===== src/rtl/ssp_txfifo.sv =====
// ssp_txfifo: transmit byte FIFO between the APB slave decode and the serial
// transmit engine. The APB side pushes with PSEL & PWRITE. The engine pops the
// head byte through a valid/ready handshake.
// Latency: a push into an empty FIFO is visible on TxData/tx_valid one edge later.
// Backpressure: a push while full (and no pop in the same cycle) is dropped.
//
// Ports:
//   PCLK       clock, all state changes on the rising edge
//   CLEAR      synchronous active-high reset, overrides any push/pop that cycle
//   PSEL       APB select
//   PWRITE     APB write strobe; PSEL & PWRITE requests a push
//   PWDATA     byte to push
//   tx_ready   engine accepts the head byte this cycle
//   TxData     registered head-of-FIFO byte
//   tx_valid   registered, TxData holds a valid byte
//   SSPTXINTR  refill request, occupancy <= DEPTH/2
//   tx_level   current occupancy, 0..DEPTH
//   tx_overrun sticky overrun flag, present only with SSP_TXFIFO_OVERRUN_EN
//
// Optional feature macro: SSP_TXFIFO_OVERRUN_EN

module ssp_txfifo #(
   parameter int DEPTH = 4,
   parameter int DW    = 8,
   parameter int CW    = $clog2(DEPTH) + 1
) (
   input  logic          PCLK,
   input  logic          CLEAR,
   input  logic          PSEL,
   input  logic          PWRITE,
   input  logic [DW-1:0] PWDATA,
   input  logic          tx_ready,
   output logic [DW-1:0] TxData,
   output logic          tx_valid,
   output logic          SSPTXINTR,
   output logic [CW-1:0] tx_level
`ifdef SSP_TXFIFO_OVERRUN_EN
   ,
   output logic          tx_overrun
`endif
);

   localparam int AW = $clog2(DEPTH);
   localparam logic [CW-1:0] FULL_LVL = CW'(DEPTH);
   localparam logic [CW-1:0] HALF_LVL = CW'(DEPTH / 2);
   localparam logic [CW-1:0] ONE_LVL  = CW'(1);

   logic [DW-1:0] mem [DEPTH];
   logic [AW-1:0] wr_ptr;
   logic [AW-1:0] rd_ptr;
   logic [CW-1:0] count;

   logic          push_req;
   logic          pop;
   logic          push_acc;
   logic [AW-1:0] rd_nxt;
   logic [CW-1:0] count_nxt;
   logic [DW-1:0] txdata_nxt;
   logic          tx_valid_nxt;

   assign push_req = PSEL & PWRITE;
   assign pop      = tx_valid & tx_ready;
   // A pop frees a slot in the same cycle, so a full FIFO still takes a push.
   assign push_acc = push_req & ((count < FULL_LVL) | pop);
   assign rd_nxt   = rd_ptr + AW'(1);

   always_comb begin
      count_nxt = count;
      case ({push_acc, pop})
         2'b10:   count_nxt = count + ONE_LVL;
         2'b01:   count_nxt = count - ONE_LVL;
         default: count_nxt = count;
      endcase
   end

   // The head register is loaded from the next entry or straight from PWDATA.
   // This avoids a bubble cycle when the FIFO is empty or down to its last entry.
   always_comb begin
      txdata_nxt   = TxData;
      tx_valid_nxt = tx_valid;
      if (pop) begin
         if (count > ONE_LVL) begin
            txdata_nxt   = mem[rd_nxt];
            tx_valid_nxt = 1'b1;
         end else if (push_acc) begin
            txdata_nxt   = PWDATA;
            tx_valid_nxt = 1'b1;
         end else begin
            tx_valid_nxt = 1'b0;     // last byte leaves; TxData keeps its value
         end
      end else if (push_acc && (count == '0)) begin
         txdata_nxt   = PWDATA;
         tx_valid_nxt = 1'b1;
      end
   end

   always_ff @(posedge PCLK) begin
      if (CLEAR) begin
         wr_ptr   <= '0;
         rd_ptr   <= '0;
         count    <= '0;
         TxData   <= '0;
         tx_valid <= 1'b0;
         for (int i = 0; i < DEPTH; i++) begin
            mem[i] <= '0;
         end
      end else begin
         if (push_acc) begin
            mem[wr_ptr] <= PWDATA;
            wr_ptr      <= wr_ptr + AW'(1);
         end
         if (pop) begin
            rd_ptr <= rd_nxt;
         end
         count    <= count_nxt;
         TxData   <= txdata_nxt;
         tx_valid <= tx_valid_nxt;
      end
   end

   assign tx_level  = count;
   assign SSPTXINTR = (count <= HALF_LVL);

`ifdef SSP_TXFIFO_OVERRUN_EN
   always_ff @(posedge PCLK) begin
      if (CLEAR) begin
         tx_overrun <= 1'b0;
      end else if (push_req && (count == FULL_LVL) && !pop) begin
         tx_overrun <= 1'b1;
      end
   end
`endif

endmodule


===== config.mk =====
export PLATFORM = ihp-sg13g2
export DESIGN_NAME = ssp_txfifo
export DESIGN_NICKNAME = d
export VERILOG_FILES = /design/src/rtl/ssp_txfifo.sv
export SDC_FILE = /design/constraint.sdc
export NUM_CORES = 1
export LEC_CHECK = 0
export CAP_MARGIN = 20
export CORE_UTILIZATION = 60
export DETAILED_ROUTE_END_ITERATION = 6
export DONT_BUFFER_PORTS = 1
export PLACE_DENSITY = 0.84
export SYNTH_ARGS = -nofsm -noshare
export SYNTH_HDL_FRONTEND = slang
export SYNTH_SLANG_ARGS = --single-unit

===== constraint.sdc =====
create_clock -name PCLK -period 1.3 [get_ports PCLK]
set_clock_uncertainty 0.1 [all_clocks]
set_input_delay 0.26 -clock PCLK [delete_from_list [all_inputs] [get_ports PCLK]]
set_output_delay 0.26 -clock PCLK [all_outputs]
set_load 0.01 [all_outputs]

# Yosys cells after proc, flatten, opt, wreduce, memory -nomap -nowiden
# Memory sizes are Yosys's and may differ from the RTL's.
# Cells that the tools add are included.
[totals] reg_bits=16 mem_bits_rw=32 input_bits=13 n_memories=1
[op_classes] n_addsub=4 n_lt_le_gt_ge=3 eq_ne=3 mux=16 n_bitwise=4 n_reduce_logical=6
[memory_table] name="mem" words=4 width=8 read_ports=1 rd_ports_with_merged_regs=0 write_ports=4 line="48" text="logic [DW-1:0] mem [DEPTH];"
[op_table] cell="$mux W8" n=5
[op_table] cell="$mux W1" n=9
[op_table] cell="$reduce_or A8 Y1" n=1
[op_table] cell="$pmux W3 S2" n=1
[op_table] cell="$add A2 B1 Y2 const B" n=2
[op_table] cell="$reduce_bool A2 Y1" n=2
[op_table] cell="$add A3 B1 Y3 const B" n=1
[op_table] cell="$and A1 B1 Y1" n=3
[op_table] cell="$gt A3 B1 Y1 const B" n=1
[op_table] cell="$le A3 B2 Y1 const B" n=1
[op_table] cell="$logic_not A3 Y1" n=1
[op_table] cell="$lt A3 B3 Y1 const B" n=1
[op_table] cell="$ne A3 B1 Y1 const B" n=1
[op_table] cell="$sub A3 B1 Y3 const B" n=1
[op_table] cell="$eq A2 B1 Y1 const B" n=1
[op_table] cell="$eq A2 B2 Y1 const B" n=1
[op_table] cell="$mux W2" n=1
[op_table] cell="$reduce_and A2 Y1" n=1
[op_table] cell="$logic_and A1 B1 Y1" n=1
[op_table] cell="$or A1 B1 Y1" n=1

# Logic depth before layout (Yosys ltp)
# Gate-level depths: netlist (run 1).
[logic_depth] ltp_word=8 depth_mapped=6

# Worst setup path after synthesis (run 1)
# No wires, ideal clock.
[synth_path] path_type="reg-to-reg" from="reg count[2], in the netlist tx_level[2]" to="reg TxData[0]" setup_time_ps=126 arrival_time_ps=820 slack_ps=254 path_stages_with_launch=7 n_path_buf=2 synth_period_minus_slack_ps=1046 cell_sequence="dfrbpq_1 -> or3_1 -> a22oi_1 -> buf_2 -> buf_8 -> and3_1 -> nor3_2"
[synth_between] elab_chain_cells=6 word_cells_on_any_way=11 cone_classes="order compare: 2; eq/ne: 1; mux: 2; bitwise: 2; reduce/logical: 4"
[synth_lines] element="from (decl)" line="51" text="logic [CW-1:0] count;"
[synth_lines] element="from (signal assigned)" line="115" text="count <= count_nxt;"
[synth_lines] element="$lt A3 B3 Y1" line="64" text="assign push_acc = push_req & ((count < FULL_LVL) | pop);"
[synth_lines] element="$or A1 B1 Y1" line="64"
[synth_lines] element="$and A1 B1 Y1" line="64"
[synth_lines] element="$logic_and A1 B1 Y1" line="91" text="end else if (push_acc && (count == '0)) begin"
[synth_lines] element="$reduce_bool A2 Y1 (no source line)"
[synth_lines] element="$reduce_and A2 Y1 (no source line)"
[synth_lines] element="to (signal assigned)" line="116" text="TxData <= txdata_nxt;"
[synth_lines] element="to (decl)" line="33" text="output logic [DW-1:0] TxData,"
# Parallel ways exist; a longest one is shown, timed or not.
# A chain may end at the register's enable or synchronous reset.

==> results of run 1 <==
## kinds of logic (layout without fill, tap and decap cells)
group / after synthesis / in the layout
XOR/XNOR: 3 / 3
flip-flops: 48 / 48
buffers and inverters: 21 / 36
multiplexers: 34 / 34
AND/OR/NAND/NOR: 109 / 109
AO/OA/AOI/OAI: 27 / 27
other: 1 / 48
## timing repair
| action | in CTS | in global routing |
|---|---|---|
| hold buffers | 3 | 1 |
| setup buffers | 0 | 2 |
| setup endpoints to repair | 0 | 7 |
| gates resized for setup | 0 | 2 |
| endpoints found under the hold margin | 4 | 1 |
## placed cells by master (no fill, tap or decap), drive strengths merged
master,instances
mux2,26
dfrbpq,48
tiehi,48
or2,1
xnor2,2
o21ai,18
nand2b,9
a21oi,5
a21o,1
nor2b,33
nor3,11
nand2,5
nand3b,3
xor2,1
and2,2
inv,2
nand3,11
or3,1
a22oi,3
mux4,8
buf,30
nand4,8
dlygate4sd3,4
and3,10
nor2,15
## where the power goes
| part | switching (uW) | internal, uW | total, uW |
|---|---|---|---|
| clock | 302 | 254 | 556 |
| sequential | 39.9 | 2080 | 2120 |
| combinational | 128 | 112 | 240 |
## sequential cells by signal, summed over array words and instances, names as in the netlist
| name | count |
|---|---|
| TxData | 8 |
| tx_level | 3 |
| tx_valid | 1 |
| wr_ptr | 2 |
| mem | 32 |
| rd_ptr | 2 |
## per-layer routing
metal,GRT usage,wire (um)
Metal2,0.185,3770
Metal3,0.104,3260
Metal4,0,326
Metal5,0,0
## cell type report
type | instances | area, sq um
Timing Repair Buffer | 25 | 227
Fill cell | 352 | 2480
Sequential cell | 48 | 2350
Tie cell | 48 | 348
Inverter | 2 | 10.9
Clock buffer | 9 | 131
Multi-Input combinational cell | 173 | 2130
## final timing paths
check / cells past startpoint / slack, ps / end
setup / recovery: 6 / 100 / mem[0][2]
hold / removal: 1 / 1 / rd_ptr[1]
setup reg to reg: 6 / 100 / mem[0][2]
hold reg to reg: 2 / 210 / mem[0][7]
## critical path: cells and delay by family (launching register included)
family / cells / cell delay [ps]
flops: 1 / 250
simple gates: 2 / 260
buf+inv: 2 / 260
compound gates: 2 / 190
## stage by stage
stage	total power [uW]	util	std cells	hold WS, ps
floorplan	2350	-	290	178
global placement	2360	0.649	290	193
detailed placement	2370	0.649	290	192
CTS	2930	0.672	302	4.69
global route	3020	0.677	305	23.7
finish	2920	0.677	305	1.26
==> metrics, run 1 <==
biggest fanout along the worst timing path=7; top cells by count, synth=dfrbpq_1 (48), nor2b_1 (33), mux2_1 (26); 1st-iter DRT viols=112; share of the cycle needed by the critical path after routing=0.922; Max H-tree Level=3; number of buffers created by CTS=9; final-report max-slew violation count=0; Setup TNS Final=0 ps; primary flip-flop cell chosen by synthesis mapping=dfrbpq_1; origin of the worst min-delay path=CLEAR; final number of setup-violating endpoints=0; RR Startpoint=tx_valid; least setup slack across all paths after layout=101 ps; Min Clock Period, post-route=1200 ps; area growth from synthesis to final layout=10.1%; RSZ-0062 raised after global routing=false; leakage component of the power=approximately 0.18 uW; I/O pin cnt=26; # DRC=0; tap cell count=0; max-fanout violation count=0; Antenna diodes=0; worst supply voltage drop on vdd=4.23 mV; final std cell area, no fill=about 5200 sq um; post-place instance area=4980 sq um; share of Yosys cell area claimed by the top area cell type=0.498; CTS tree=done; number of placement rows=23; launch point of the worst path=tx_valid; first-pass GRT wire length=12,000 um; Via density=around 6.1; number of max-cap violations=0; number of port buffers=0; Avg Inst Size Synth=slightly below 20 sq um; die footprint=~15,000 sq um; CTS max path bufs=2; Detail Placement HPWL=around 5500 um; Worst Setup Slack post-DPL=92.4 ps; synthesized-area fraction occupied by ao, oa, aoi and oai cells=0.0549; achievable frequency=0.834 GHz; register area share after synthesis=0.498; area of the core region=7680 sq um; maximum single-stage delay on the critical path=between 200 and 300 ps; GRT Util Overall=0.0693; Worst-Margin Slew=293 ps; synthesis warning total=1; Final #Nets=320; Relative slew margins=0.883; xor and xnor area share after synthesis=0.00922; Critical-path top delay cell=dfrbpq_1; fraction of final layout cells sized beyond drive strength 1=0.0689; library cell with the largest summed area after synthesis=dfrbpq_1; pin count of the biggest net entering global routing=54; outcome=complete, no violations; initial antenna violation count=0; class of the most critical hold timing path=in2reg; distinct cell type count after synthesis=31; Root Buffer=buf_4; power density normalized to cell area=562 nW/um^2; fraction of synthesized area in multiplexers=0.164; routability cong.=0.472; Die Y=124 um; Synth Instances=243; total count of hold-check failures in the final report=0; Vias=1,864; flip-flop and latch count after synthesis=48; post-detailed-route wirelength per cell=24.1 um; cell types occupying the most area after synthesis=dfrbpq_1 (50%), mux2_1 (10%), mux4_1 (6.5%); arrival time worst endpoint=1200 ps; kind of critical path=reg2reg; DRT antenna net count=0; clock latency on the worst-skew pair=around 230 ps; TritonCTS Sinks=48; cell area after technology mapping=~4700 sq um; starting density of the core=0.615; Required @ worst endpoint=1300 ps; Setup crit start kind=flop; clock transition at the registers of the reported paths=50 ps; vias in the first global route=1,921; global-route congestion overflow total=0; Routed WL=7360 um; area fraction in and, or, nand and nor cells after synthesis=0.222; number of detailed-routing iterations run before antenna repair=4; dominant cell by count in the synthesized netlist=dfrbpq_1; die extent in x=~120 um; sort of element at the end of the critical path=flop; ordered cell list for the critical path=nand2_2, a21oi_2, buf_2, buf_1, nand4_1, o21ai_1; main combinational cell family by area after synthesis=simple AND/OR/NAND/NOR gates
No activity file was read; power rests on OpenSTA's default activity.
==> run 2, diff against run 1 <==
- CTS_BUF_LIST: unset -> sg13g2_buf_8
==> run 2 against run 1 <==
  * Wire length is 1.4% lower
  * Power is 10% higher
  * Combinational power is 5% lower
  * Sequential share of layout area stayed put
  * Sequential cell count stayed put
  * Critical path depth stayed put
  * Critical path type unchanged
  * Critical endpoint unchanged
==> metrics, run 2 (same netlist as run 1, synthesis figures left out) <==
proportion of total power due to net switching=0.158; arrival time worst endpoint=1130 ps; area growth from synthesis to final layout=10.1%; Required @ worst endpoint=1240 ps; Detail Placement HPWL=5500 um; register name with the most flops=mem; final-report max-slew violation count=0; total count of hold-check failures in the final report=0; Die Y=between 100 and 150 um; number of cells upsized or downsized after cts=0; commonest non-fill, non-tap cells in the layout=dfrbpq_1 (48), tiehi (48), nor2b_1 (33), mux2_1 (26), o21ai_1 (18); leakage component of the power=0.180 uW; Routed WL=between 7000 and 8000 um; biggest fanout along the worst timing path=7; 1st-iter DRT viols=84; Setup TNS Final=0 ps; CTS tree=done; Routed Metal3 length=3200 um; sort of element at the end of the critical path=flop; maximum single-stage delay on the critical path=roughly 240 ps; Metal4 wire length=about 120 um; RSZ-0062 raised after global routing=false; die footprint=15,300 sq um; number of port buffers=0; number of buffers created by CTS=9; combinational fraction of design power=0.071; CP delay by family, top=simple AND/OR/NAND/NOR gates; Worst-Margin Slew=288 ps; Final #Nets=314; class of the most critical hold timing path=in2reg; post-place instance area=4980 sq um; Min Clock Period, post-route=1190 ps; post-detailed-route wirelength per cell=24.3 um; number of placement rows=23; vias in the first global route=1,881; outcome=complete, no violations; Vias=1,806; Root Buffer=buf_8; clock transition at the registers of the reported paths=30 ps; Sequential Power Share=0.663; Switch Pwr=507 uW; total buffers and inverters traversed by the critical path=2; Relative slew margins=0.885; max-fanout violation count=0; tap cell count=0; # DRC=0; share of the cycle needed by the critical path after routing=0.917; Antenna diodes=0; global-route congestion overflow total=0; ordered cell list for the critical path=nand2_2, a21oi_2, buf_2, buf_1, nand4_1, o21ai_1; CTS max path bufs=2; hold depth=1; routability cong.=0.472; area of the core region=7680 sq um; GRT Util Overall=0.0680; initial antenna violation count=0; internal power=between 2000 and 3000 uW; Hold Buf Count CTS=0; logic depth of the worst register-to-register path=6; Max H-tree Level=3; Metal2 Wirelength=around 3900 um; Setup crit start kind=flop; power density normalized to cell area=~600 nW/um^2; max FFs per register=32; postcts setup bufs=0; fraction of final layout cells sized beyond drive strength 1=0.0669; final std cell area, no fill=5200 sq um; kind of critical path=reg2reg; worst supply voltage drop on vdd=4.97 mV; die extent in x=124 um; pin count of the biggest net entering global routing=59; DRT antenna net count=0; number of detailed-routing iterations run before antenna repair=4; clock latency on the worst-skew pair=170 ps; TritonCTS Sinks=48; starting density of the core=0.615; achievable frequency=0.839 GHz; Crit. path cell count=6; final number of setup-violating endpoints=0; number of max-cap violations=0; Critical-path top delay cell=dfrbpq_1; Via density=6.04; I/O pin cnt=26; Clk network pwr share=0.265; first-pass GRT wire length=11,800 um
-- run 2: cell types whose count changed in the layout (fill, tap and decap cells not counted), sizes merged --
cell         change
buf              -2
dlygate4sd3      -4
-- run 2: final timing paths --
| check | from | end | slack, ps |
|---|---|---|---|
| hold reg to reg | mem[0][7] | mem[0][7] | 200 |
| hold / removal | CLEAR | wr_ptr[1] | 40 |
| setup reg to reg | tx_valid | mem[0][2] | 110 |
| setup / recovery | tx_valid | mem[0][2] | 110 |
-- run 2: final cells by class --
type / instances / area (sq um)
fillers: 358 / 2480
flip-flops and latches: 48 / 2350
multi-input cells: 173 / 2130
tie cells: 48 / 348
clock buffers: 9 / 212
repair buffers: 19 / 145
inverters: 2 / 10.9
-- run 2: metrics by stage --
step           power, uW  instances  hold WS, ps  setup WS [ps]   util
2_1_floorplan       2350        290          178            254      -
6_report            3210        299         43.7            107  0.677
3_3_place_gp        2360        290          193            129  0.649
4_1_cts             3220        299         52.8           74.6  0.677
3_5_place_dp        2370        290          192           92.4  0.649
5_1_grt             3320        299         46.8           9.79  0.677
-- run 2: power groups by stage --
| stage | Sequential, uW | Combinational [uW] | Clock [uW] |
|---|---|---|---|
| after floorplan | 2140 | 211 | 0 |
| after global placement | 2150 | 215 | 0 |
| after detailed placement | 2150 | 224 | 0 |
| after CTS | 2130 | 225 | 867 |
| after global routing | 2140 | 256 | 927 |
| final | 2130 | 229 | 852 |
-- run 2: routing by layer --
metal / track usage / share of wire / vias up
Metal5: 0 / 0 / -
Metal4: 0 / 0.017 / 0
Metal3: 0.103 / 0.44 / 32
Metal2: 0.179 / 0.54 / 806
Metal1: - / - / 968
